### config.mk
export PLATFORM = asap7
export DESIGN_NAME = ahb_apb_fsm_controller_flat
export DESIGN_NICKNAME = d
export VERILOG_FILES = /design/src/rtl/ahb_apb_fsm_controller_if.sv /design/src/rtl/ahb_apb_fsm_controller.sv /design/src/flat_wrapper.sv
export SDC_FILE = /design/constraint.sdc
export NUM_CORES = 1
export LEC_CHECK = 0
export BUFFER_PORTS_ARGS = -buffer_cell BUFx2_ASAP7_75t_R
export CAP_MARGIN = 0
export CELL_PAD_IN_SITES_DETAIL_PLACEMENT = 1
export CELL_PAD_IN_SITES_GLOBAL_PLACEMENT = 1
export CORE_UTILIZATION = 23
export CORNER = WC
export DETAILED_ROUTE_END_ITERATION = 7
export PLACE_DENSITY = 0.7
export SKIP_CTS_REPAIR_TIMING = 1
export SLEW_MARGIN = 20
export SYNTH_ARGS = -nofsm -noshare
export SYNTH_HDL_FRONTEND = slang
export SYNTH_SLANG_ARGS = --single-unit
export TNS_END_PERCENT = 5
### constraint.sdc
# times in ps, capacitances in fF
create_clock -name hclk -period 605 [get_ports hclk]
set_input_delay 121 -clock hclk [delete_from_list [all_inputs] [get_ports hclk]]
set_output_delay 121 -clock hclk [all_outputs]
set_load 1 [all_outputs]
### src/rtl/ahb_apb_fsm_controller_if.sv
// AHB-side request/pipeline signals and APB-side outputs of the AHB-to-APB bridge controller.
// The slave modport is the controller's view; the master modport is the AHB/APB environment's view.
interface ahb_apb_fsm_controller_if;
  logic        valid;
  logic        hwrite;
  logic        hwrite_reg;
  logic [31:0] haddr;
  logic [31:0] haddr1;
  logic [31:0] hwdata;
  logic [2:0]  temp_sel;
  logic [31:0] prdata;

  logic [2:0]  pselx;
  logic        penable;
  logic        pwrite;
  logic [31:0] paddr;
  logic [31:0] pwdata;
  logic        hready_out;
  logic [31:0] hr_data;
  logic [1:0]  hresp;

  modport slave (
    input  valid, hwrite, hwrite_reg, haddr, haddr1, hwdata, temp_sel, prdata,
    output pselx, penable, pwrite, paddr, pwdata, hready_out, hr_data, hresp
  );

  modport master (
    output valid, hwrite, hwrite_reg, haddr, haddr1, hwdata, temp_sel, prdata,
    input  pselx, penable, pwrite, paddr, pwdata, hready_out, hr_data, hresp
  );
endinterface

### src/rtl/ahb_apb_fsm_controller.sv
// AHB-to-APB bridge FSM: every APB transfer is a setup cycle then an access cycle, all outputs registered.
// Reads stall AHB for one cycle (hready_out low in READ); pipelined writes stall it during WRITEP.
module ahb_apb_fsm_controller (
  input  logic                      hclk,
  input  logic                      hreset,
  ahb_apb_fsm_controller_if.slave   bus
);

  typedef enum logic [2:0] {
    IDLE     = 3'd0,
    READ     = 3'd1,
    RENABLE  = 3'd2,
    WWAIT    = 3'd3,
    WRITE    = 3'd4,
    WRITEP   = 3'd5,
    WENABLE  = 3'd6,
    WENABLEP = 3'd7
  } state_t;

  state_t      state;
  state_t      next_state;

  logic [2:0]  pselx_q,   pselx_d;
  logic        penable_q, penable_d;
  logic        pwrite_q,  pwrite_d;
  logic [31:0] paddr_q,   paddr_d;
  logic [31:0] pwdata_q,  pwdata_d;
  logic        hready_q,  hready_d;

  // State and output registers; reset forces the APB bus idle immediately.
  always_ff @(posedge hclk or posedge hreset) begin
    if (hreset) begin
      state     <= IDLE;
      pselx_q   <= 3'b000;
      penable_q <= 1'b0;
      pwrite_q  <= 1'b0;
      paddr_q   <= 32'h0;
      pwdata_q  <= 32'h0;
      hready_q  <= 1'b1;
    end else begin
      state     <= next_state;
      pselx_q   <= pselx_d;
      penable_q <= penable_d;
      pwrite_q  <= pwrite_d;
      paddr_q   <= paddr_d;
      pwdata_q  <= pwdata_d;
      hready_q  <= hready_d;
    end
  end

  always_comb begin
    next_state = state;
    case (state)
      IDLE, RENABLE, WENABLE: begin
        if (!bus.valid)      next_state = IDLE;
        else if (bus.hwrite) next_state = WWAIT;
        else                 next_state = READ;
      end
      READ:    next_state = RENABLE;
      WWAIT:   next_state = bus.valid ? WRITEP : WRITE;
      WRITE:   next_state = bus.valid ? WENABLEP : WENABLE;
      WRITEP:  next_state = WENABLEP;
      // A pending write is known from the delayed direction, since its data phase is still in flight.
      WENABLEP: begin
        if (!bus.hwrite_reg) next_state = READ;
        else if (bus.valid)  next_state = WRITEP;
        else                 next_state = WRITE;
      end
      default: next_state = IDLE;
    endcase
  end

  // Outputs are loaded according to the state being entered, so they line up with that state.
  always_comb begin
    pselx_d   = pselx_q;
    penable_d = penable_q;
    pwrite_d  = pwrite_q;
    paddr_d   = paddr_q;
    pwdata_d  = pwdata_q;
    hready_d  = hready_q;
    case (next_state)
      READ: begin
        paddr_d   = bus.haddr;
        pwrite_d  = 1'b0;
        pselx_d   = bus.temp_sel;
        penable_d = 1'b0;
        hready_d  = 1'b0;
      end
      // Write address comes from the delayed copy: data arrives one cycle after its address.
      WRITE, WRITEP: begin
        paddr_d   = bus.haddr1;
        pwdata_d  = bus.hwdata;
        pwrite_d  = 1'b1;
        pselx_d   = bus.temp_sel;
        penable_d = 1'b0;
        hready_d  = (next_state == WRITE);
      end
      RENABLE, WENABLE, WENABLEP: begin
        penable_d = 1'b1;
        hready_d  = 1'b1;
      end
      default: begin
        pselx_d   = 3'b000;
        penable_d = 1'b0;
        hready_d  = 1'b1;
      end
    endcase
  end

  assign bus.pselx      = pselx_q;
  assign bus.penable    = penable_q;
  assign bus.pwrite     = pwrite_q;
  assign bus.paddr      = paddr_q;
  assign bus.pwdata     = pwdata_q;
  assign bus.hready_out = hready_q;
  assign bus.hr_data    = bus.prdata;
  assign bus.hresp      = 2'b00;

  // An access cycle must directly follow a setup cycle to the same slave.
  a_access_after_setup: assert property (
    @(posedge hclk) disable iff (hreset)
      penable_q |-> (!$past(penable_q) && (pselx_q == $past(pselx_q)))
  );

  // AHB is never stalled for more than one cycle at a time.
  a_stall_one_cycle: assert property (
    @(posedge hclk) disable iff (hreset)
      !hready_q |=> hready_q
  );

endmodule

### src/flat_wrapper.sv
// flat-port wrapper written by rule: the top's interface ports become plain ports
module ahb_apb_fsm_controller_flat 
  (hclk, hreset, bus_valid, bus_hwrite, bus_hwrite_reg, bus_haddr, bus_haddr1, bus_hwdata, bus_temp_sel, bus_prdata, bus_pselx, bus_penable, bus_pwrite, bus_paddr, bus_pwdata, bus_hready_out, bus_hr_data, bus_hresp);
  ahb_apb_fsm_controller_if bus_i ();
  input  logic hclk;
  input  logic hreset;
  input wire logic [$bits(bus_i.valid)-1:0] bus_valid;
  input wire logic [$bits(bus_i.hwrite)-1:0] bus_hwrite;
  input wire logic [$bits(bus_i.hwrite_reg)-1:0] bus_hwrite_reg;
  input wire logic [$bits(bus_i.haddr)-1:0] bus_haddr;
  input wire logic [$bits(bus_i.haddr1)-1:0] bus_haddr1;
  input wire logic [$bits(bus_i.hwdata)-1:0] bus_hwdata;
  input wire logic [$bits(bus_i.temp_sel)-1:0] bus_temp_sel;
  input wire logic [$bits(bus_i.prdata)-1:0] bus_prdata;
  output wire logic [$bits(bus_i.pselx)-1:0] bus_pselx;
  output wire logic [$bits(bus_i.penable)-1:0] bus_penable;
  output wire logic [$bits(bus_i.pwrite)-1:0] bus_pwrite;
  output wire logic [$bits(bus_i.paddr)-1:0] bus_paddr;
  output wire logic [$bits(bus_i.pwdata)-1:0] bus_pwdata;
  output wire logic [$bits(bus_i.hready_out)-1:0] bus_hready_out;
  output wire logic [$bits(bus_i.hr_data)-1:0] bus_hr_data;
  output wire logic [$bits(bus_i.hresp)-1:0] bus_hresp;
  assign bus_i.valid = bus_valid;
  assign bus_i.hwrite = bus_hwrite;
  assign bus_i.hwrite_reg = bus_hwrite_reg;
  assign bus_i.haddr = bus_haddr;
  assign bus_i.haddr1 = bus_haddr1;
  assign bus_i.hwdata = bus_hwdata;
  assign bus_i.temp_sel = bus_temp_sel;
  assign bus_i.prdata = bus_prdata;
  assign bus_pselx = bus_i.pselx;
  assign bus_penable = bus_i.penable;
  assign bus_pwrite = bus_i.pwrite;
  assign bus_paddr = bus_i.paddr;
  assign bus_pwdata = bus_i.pwdata;
  assign bus_hready_out = bus_i.hready_out;
  assign bus_hr_data = bus_i.hr_data;
  assign bus_hresp = bus_i.hresp;
  ahb_apb_fsm_controller u_core (.hclk(hclk), .hreset(hreset), .bus(bus_i));
endmodule
==> results.yml, run 1 <==
run_status:
  status: "complete, no violations"
routing:
  dr_total_vias: 4697
  via_per_inst: 6.238
  first_iter_violations: 75
  wl_m3_um: 708
  wl_m4_um: 143
  m2_length_um: 624
  routed_wl_um: 1582
  ant_nets: 0
  detail_route.wl_per_cell_um: 2.101
  first_pass_iters: 2
  drc: 0
critical_path:
  cpPeakStageDelay_ps: 141
  worstPathArrival_ps: 522
  cp_max_fo: 49
  crit_chain: "OR2x6 > NOR2x2 > BUFx3 > OA21x2"
  required_ps: 671
  critical_path_class: "reg2reg"
  crit_path_start_kind: "flip-flop"
  worst-r2r-cell-count: 4
  critPathSlowestCell: "DFFASRHQNx1"
  end_kind: "flip-flop"
cells_and_area:
  drive_gt1_share_pct: 42.99
  final_nets: 766
  final_common_cell: "BUFx2"
  final_cell_mix: "BUFx2, INVx1, DFFASRHQNx1, TIEHIx1, OA21x2"
  n_antenna_cell: 0
  area_growth_pct: 26.79
  fillCellCount: 1479
global_route:
  grt_max_degree: 50
  grt_pass1_vias: 4673
  track_usage_pct: 5.989
  grt_pass1_wl_um: 2429
  grt-ovfl-total: 0
cts:
  insertion_delay_ps: 93
  htreeDepth: 3
  cts_root_buf: "BUFx4"
  clkTransAtPathRegs_ps: 36
  clkSinkCount: 73
  cts_tree: "built"
  cts_buffers: 9
  clockBufferDepth: 2
synth:
  synth_xor_area_share_pct: 0
  synth.top_cell.area_share_pct: 46.78
  synth-seq-cells: 73
  synthCells: 434
  synth_simple_gate_area_share_pct: 11.54
  syn_area_um2: 59.15
  synth_area_leaders: "DFFASRHQNx1, OA21x2, OR3x1"
  synth_compound_area_share_pct: 25.51
  ys_types: 22
  yosys_warnings: 1
  synth_fa_ha_area_share_pct: 0
  syn_area_per_cell_um2: 0.1363
  synth_comb_area_leader: "compound AO/OA/AOI/OAI gates"
  netlist.top_cell.by_area: "DFFASRHQNx1"
  ys_seq_area_share_pct: 46.78
sta:
  fin_tns_setup_ps: 0
  fmax_ghz: 2.190
  hold_violations: 0
  grt_setup_unrepaired: "no"
  fin_worst_skew_ps: 6.266
  setup_viol: 0
  drv_slew: 0
  worst_pin_slew_ps: 199.3
  relSlewSlack_pct: 37.72
  finalCriticalPeriod_ps: 456.6
  timing.hold.ws_ps: 51.94
  finalCritPeriodShare_pct: 75.48
die:
  die_area_um2: 325.3
  row_count: 59
  die_h_um: 18.04
  core-area_um2: 254.6
  initial_core_util_pct: 23.23
  die_w_um: 18.04
  io_pins: 240
placed_design:
  port-buffer-count: 173
  hpwl_um: 1127
  routabilityCongestion: 0.5136
power_and_ir_drop:
  vdd_drop_max_mv: 2.067
  leakage_nw: 684.3
  p_per_area_nw_per_um2: 8621
min_path:
  hold_depth: 2
  hp-class: "in2reg"
job:
  cap_violations: 0
==> cells by family after synthesis <==
| group | after synthesis |
|---|---|
| and+or+nand+nor | 75 |
| DFF | 73 |
| buffers and inverters | 146 |
| AOI/OAI and AO/OA | 138 |
| other | 2 |
==> synthesized netlist by cell type (all sizes together) <==
master and n:
DFFASRHQN 73, OA21 65, NOR2 3, NAND2 3, OR3 64, INV 75, OAI21 32, AO32 5
BUF 71, AO33 1, AND2 2, AOI21 32, TIELO 1, OR2 3, TIEHI 1, AO21 3
==> critical path: cells and delay by family (launching register included) <==
kind / cells / cell delay, ps
AND/OR/NAND/NOR: 2 / 115
AO/OA/AOI/OAI: 1 / 64
flip-flops: 1 / 141
buffers and inverters: 1 / 83
==> sequential cells by signal, indices dropped and copies added, names as in the netlist <==
| name | count |
|---|---|
| u_core.state | 3 |
| u_core.bus.paddr | 32 |
| u_core.bus.hready_out | 1 |
| u_core.bus.pwrite | 1 |
| u_core.bus.penable | 1 |
| u_core.bus.pwdata | 32 |
| u_core.bus.pselx | 3 |
==> per-layer routing <==
metal / GRT usage [%] / vias up / part of all wire [%]
M7: 0 / - / 0
M1: - / 1689 / -
M4: 2.132 / 148 / 9.0
M3: 11.27 / 302 / 45
M2: 13.37 / 2532 / 39
M5: 2.665 / 26 / 6.5
M6: 0.2105 / 0 / 0.13
==> through the flow <==
| stage | setup WS, ps | power, mW | area [µm²] | utilization (%) | cells |
|---|---|---|---|---|---|
| 2_1_floorplan | 37.69 | 0.5003 | 62.34 | - | 507 |
| 3_3_place_gp | 153.3 | 0.5700 | 73.10 | 28.71 | 737 |
| 3_5_place_dp | 150.2 | 0.5717 | 73.10 | 28.71 | 737 |
| 4_1_cts | 147.4 | 0.6547 | 75.00 | 29.45 | 753 |
| 5_1_grt | 123.6 | 0.6791 | 75.00 | 29.45 | 753 |
| 6_report | 148.4 | 0.6466 | 75.00 | 29.45 | 753 |
==> cell type report <==
cell class | instances | area [µm²] | area share (%)
clock buffers | 13 | 1.648 | 2.197
repair buffers | 183 | 13.49 | 17.98
tie cells | 75 | 3.281 | 4.374
clock inverters | 3 | 0.2479 | 0.3305
flip-flops and latches | 73 | 27.67 | 36.90
inverters | 75 | 3.310 | 4.413
well taps | 118 | 3.441 | 4.588
multi-input cells | 213 | 21.91 | 29.22
==> worst paths after layout <==
check / from / to / slack (ps)
min in group asynchronous: hreset / u_core.bus.pwdata[16]$_DFFE_PP0P_ / 62
max in group asynchronous: hreset / u_core.bus.paddr[18]$_DFFE_PP0P_ / 394
hold reg to reg: u_core.bus.paddr[29]$_DFFE_PP0P_ / u_core.bus.paddr[29]$_DFFE_PP0P_ / 102
setup reg to reg: u_core.state[1]$_DFF_PP0_ / u_core.bus.pwdata[4]$_DFFE_PP0P_ / 148
hold / removal: bus_temp_sel[2] / u_core.bus.pselx[2]$_DFFE_PP0N_ / 52
setup / recovery: u_core.state[1]$_DFF_PP0_ / u_core.bus.pwdata[4]$_DFFE_PP0P_ / 148
==> where the power goes <==
part           switching, mW  leakage (nW)  total (mW)  internal [mW]
Combinational          0.174           459       0.337          0.163
Clock                 0.0417          32.9      0.0829         0.0412
Sequential            0.0258           192       0.226          0.200
No activity file was read; power rests on OpenSTA's default activity.
==> run 2, diff against run 1 <==
PLACE_DENSITY = 0.72   (was 0.7)
clock period = 390 ps   (was 605 ps; I/O delays follow)
==> run 2 against run 1 <==
Against the previous run:
- hold slack worse by 42 ps
- power up 59%
- fmax up 28%
- design area increased by 1.7%
- critical endpoint is now u_core.bus.paddr[19]$_DFFE_PP0P_
==> results.yml, run 2 (same netlist as run 1, synthesis figures left out) <==
placed_design:
  hpwl_um: 1184
  pre_cts_ws_ps: 26.44
  port-buffer-count: 173
  place_area_um2: 74.18
  routabilityCongestion: 0.5105
cts:
  cts_tree: "built"
  cts_root_buf: "BUFx4"
  htreeDepth: 3
  clkSinkCount: 73
  insertion_delay_ps: 92
  clkTransAtPathRegs_ps: 35
  cts_buffers: 9
  clockBufferDepth: 2
sta:
  fin_tns_setup_ps: 0
  hold_violations: 0
  relSlewSlack_pct: 63.84
  worst_pin_slew_ps: 115.7
  fin_worst_skew_ps: 5.837
  grt_setup_unrepaired: "no"
  finalWorstSetupSlack_ps: 33.27
  finalCriticalPeriod_ps: 356.7
  drv_slew: 0
  setup_viol: 0
  fmax_ghz: 2.803
  finalCritPeriodShare_pct: 91.47
critical_path:
  worstPathArrival_ps: 420
  crit_family: "flip-flops"
  crit_chain: "OR2x6 > BUFx5 > OR3x1 > OAI21x1 > AOI21x1"
  cp_max_fo: 36
  critPathSlowestCell: "DFFASRHQNx1"
  critical_path_class: "reg2reg"
  critPathBufInv: 1
  crit_path_start_kind: "flip-flop"
  required_ps: 453
  end_kind: "flip-flop"
  cpPeakStageDelay_ps: 116
global_route:
  grt-ovfl-total: 0
  grt_max_degree: 37
  grt_pass1_vias: 4609
  track_usage_pct: 5.892
  grt_pass1_wl_um: 2390
routing:
  dr_total_vias: 4553
  first_iter_violations: 52
  detail_route.wl_per_cell_um: 2.051
  drc: 0
  ant_nets: 0
  first_pass_iters: 2
  routed_wl_um: 1561
  wl_m3_um: 742
  m2_length_um: 572
  wl_m4_um: 112
  via_per_inst: 5.983
die:
  initial_core_util_pct: 23.23
  die_area_um2: 325.3
  die_w_um: 18.04
  die_h_um: 18.04
  io_pins: 240
  core-area_um2: 254.6
  row_count: 59
power_and_ir_drop:
  leakage_nw: 716.4
  p_int_uw: 653.4
  power_frac_comb_pct: 53.0
  seq_power_share_pct: 33.8
  clkPwrFrac_pct: 13.2
  p_sw_share_pct: 36.35
  p_per_area_nw_per_um2: 13470
  total_power_mw: 1.028
  p_switching_uw: 373.5
  vdd_drop_max_mv: 3.027
cells_and_area:
  n_antenna_cell: 0
  final_area_um2: 76.31
  final_cell_mix: "BUFx2, INVx1, DFFASRHQNx1, TIEHIx1, OA21x2"
  area_growth_pct: 29.01
  final_util_pct: 29.97
  final_common_cell: "BUFx2"
  drive_gt1_share_pct: 43.70
  final_nets: 774
min_path:
  hp-class: "in2reg"
run_status:
  status: "complete, no violations"
job:
  cap_violations: 0
==> run 2: power by group through the flow <==
| stage | Combinational, mW | Clock (mW) | Sequential (mW) |
|---|---|---|---|
| 3_3_place_gp | 0.551 | 0 | 0.353 |
| 5_1_grt | 0.581 | 0.143 | 0.353 |
| 3_5_place_dp | 0.553 | 0 | 0.354 |
| 4_1_cts | 0.554 | 0.138 | 0.349 |
| 6_report | 0.545 | 0.135 | 0.348 |
| 2_1_floorplan | 0.428 | 0 | 0.348 |
==> run 2: worst paths after layout <==
path                            slack (ps)                              from  cells after the start                           endpoint
worst max-delay path                    33         u_core.state[0]$_DFF_PP0_                      5   u_core.bus.paddr[19]$_DFFE_PP0P_
worst min-delay path                     9                   bus_temp_sel[2]                      2    u_core.bus.pselx[2]$_DFFE_PP0N_
worst max register to register          33         u_core.state[0]$_DFF_PP0_                      5   u_core.bus.paddr[19]$_DFFE_PP0P_
worst min register to register         101  u_core.bus.paddr[31]$_DFFE_PP0P_                      2   u_core.bus.paddr[31]$_DFFE_PP0P_
max in group asynchronous              235                            hreset                      4   u_core.bus.pwdata[6]$_DFFE_PP0P_
min in group asynchronous               28                            hreset                      3  u_core.bus.pwdata[26]$_DFFE_PP0P_
==> run 2: per-layer routing <==
layer | global-route usage, % | share of wire [%]
M4 | 2.144 | 7.2
M5 | 3.138 | 8.3
M2 | 12.05 | 37
M7 | 0 | 0
M6 | 0.1531 | 0.13
M3 | 11.60 | 48
==> run 2: per-stage QoR <==
| stage | instances | hold slack [ps] |
|---|---|---|
| 2_1_floorplan | 507 | 87.25 |
| 3_3_place_gp | 744 | 101.8 |
| 3_5_place_dp | 744 | 101.9 |
| 4_1_cts | 760 | 2.063 |
| 5_1_grt | 761 | 0.2086 |
| 6_report | 761 | 9.458 |
==> run 2: final cells by class <==
class	instances	area (µm²)
flip-flops and latches	73	27.67
well taps	118	3.441
inverters	75	3.310
clock buffers	16	2.027
repair buffers	191	14.67
multi-input cells	213	21.91
tie cells	75	3.281
fillers	1479	178.3
==> run 3, diff against run 2 <==
BUFFER_PORTS_ARGS = -buffer_cell BUFx3_ASAP7_75t_R   (was -buffer_cell BUFx2_ASAP7_75t_R)
==> run 3 against run 2 <==
Against the previous run:
- fmax decreased by 2.6%
- largest power group unchanged
- power is 1.9% higher
- highest routed layer unchanged
- register-to-register slack worse by 9.7 ps
- clock power is 15% lower
- via count is 2.2% higher
- clock skew is 0.16 ps lower
- worst setup slack lost 9.7 ps
==> results.yml, run 3 (same netlist as run 1, synthesis figures left out) <==
global_route:
  grt_pass1_wl_um: 2395
  grt_max_degree: 42
  grt-busiest-layer: "M2"
  grt_util_m2_pct: 12.47
  global_route.usage.m3_pct: 11.49
  grt_use_m4_pct: 2.216
  grt_pass1_vias: 4527
  track_usage_pct: 5.890
  grt-ovfl-total: 0
power_and_ir_drop:
  vdd_drop_max_mv: 2.908
  leakage_nw: 789.3
  p_per_area_nw_per_um2: 13320
routing:
  dr_total_vias: 4653
  routed_wl_um: 1590
  detail_route.wl_per_cell_um: 2.084
  drc: 0
  first_pass_iters: 3
  ant_nets: 0
  via_per_inst: 6.098
  first_iter_violations: 64
cells_and_area:
  final_util_pct: 30.86
  area_growth_pct: 32.83
  drive_gt1_share_pct: 43.88
  fillCellCount: 1450
  final_nets: 776
  final_area_um2: 78.57
  final_cell_mix: "BUFx3, INVx1, DFFASRHQNx1, TIEHIx1, OA21x2"
  final_common_cell: "BUFx3"
  n_antenna_cell: 0
cts:
  clkSinkCount: 73
  clkTransAtPathRegs_ps: 36
  cts_root_buf: "BUFx4"
  htreeDepth: 3
  cts_buffers: 9
  cts_tree: "built"
  clockBufferDepth: 2
  insertion_delay_ps: 91
sta:
  fin_tns_setup_ps: 0
  finalCriticalPeriod_ps: 366.4
  grt_setup_unrepaired: "no"
  fmax_ghz: 2.729
  relSlewSlack_pct: 63.69
  hold_violations: 0
  finalCritPeriodShare_pct: 93.95
  worst_pin_slew_ps: 116.2
  fin_worst_skew_ps: 5.679
  setup_viol: 0
  drv_slew: 0
critical_path:
  crit_chain: "OR2x6 > BUFx5 > OR3x1 > OAI21x1 > AOI21x1"
  required_ps: 452
  cp_max_fo: 41
  crit_path_start_kind: "flip-flop"
  end_kind: "flip-flop"
  worstPathArrival_ps: 429
  cpPeakStageDelay_ps: 115
  critical_path_class: "reg2reg"
  critPathSlowestCell: "DFFASRHQNx1"
placed_design:
  routabilityCongestion: 0.5294
  place_area_um2: 76.72
  hpwl_um: 1177
  port-buffer-count: 173
run_status:
  status: "complete, no violations"
min_path:
  hp-class: "in2reg"
die:
  die_area_um2: 325.3
  initial_core_util_pct: 23.23
  core-area_um2: 254.6
  die_h_um: 18.04
  io_pins: 240
  row_count: 59
  die_w_um: 18.04
job:
  cap_violations: 0
-- run 3: cell count changes in the layout (fill, tap and decap cells not counted) --
cell / change
INVx3: +2
BUFx10: -3
BUFx6f: -1
BUFx3: +174
BUFx2: -171
BUFx5: +1
-- run 3: critical path, delay by kind of cell (launching register included) --
family                 cells  cell delay (ps)
AND/OR/NAND/NOR            2              101
AO/OA/AOI/OAI              2               40
flip-flops                 1              115
buffers and inverters      1               61
-- run 3: final cells by class --
type / count / area, µm² / area share, %
Inverter: 75 / 3.310 / 4.212
Clock inverter: 2 / 0.1458 / 0.1856
Clock buffer: 14 / 1.487 / 1.893
Tie cell: 75 / 3.281 / 4.175
Multi-Input combinational cell: 213 / 21.91 / 27.89
Timing Repair Buffer: 193 / 17.32 / 22.04
Tap cell: 118 / 3.441 / 4.379
Sequential cell: 73 / 27.67 / 35.22
-- run 3: per-stage QoR --
step,worst slack (ps),hold slack (ps),power (mW),instances
finish,23.61,8.804,1.047,763
global route,10.93,0.6897,1.096,763
CTS,26.12,-5.936,1.061,760
detailed placement,29.92,101.9,0.9461,744
global placement,36.99,101.6,0.9426,744
floorplan,46.53,87.25,0.7753,507
-- run 3: metal layers --
metal	vias up	share of wire, %	wire length, µm
M5	22	7.5	120
M2	2492	37	590
M6	0	0.13	2
M1	1709	-	-
M3	264	47	754
M4	166	7.6	121
M7	-	0	0
-- run 3: final timing paths --
| check | start | end | slack [ps] | depth (start not counted) |
|---|---|---|---|---|
| max | u_core.state[0]$_DFF_PP0_ | u_core.bus.paddr[19]$_DFFE_PP0P_ | 24 | 5 |
| min | bus_haddr[22] | u_core.bus.paddr[22]$_DFFE_PP0P_ | 9 | 3 |
| max reg2reg | u_core.state[0]$_DFF_PP0_ | u_core.bus.paddr[19]$_DFFE_PP0P_ | 24 | 5 |
| min reg2reg | u_core.bus.paddr[31]$_DFFE_PP0P_ | u_core.bus.paddr[31]$_DFFE_PP0P_ | 101 | 2 |
| max in group asynchronous | hreset | u_core.bus.paddr[28]$_DFFE_PP0P_ | 242 | 4 |
| min in group asynchronous | hreset | u_core.bus.pwdata[2]$_DFFE_PP0P_ | 22 | 3 |
-- run 3: where the power goes --
part	switching, mW	leakage [nW]	internal (mW)
clock	0.0612	26.4	0.0534
sequential	0.0363	192	0.311
combinational	0.281	571	0.303
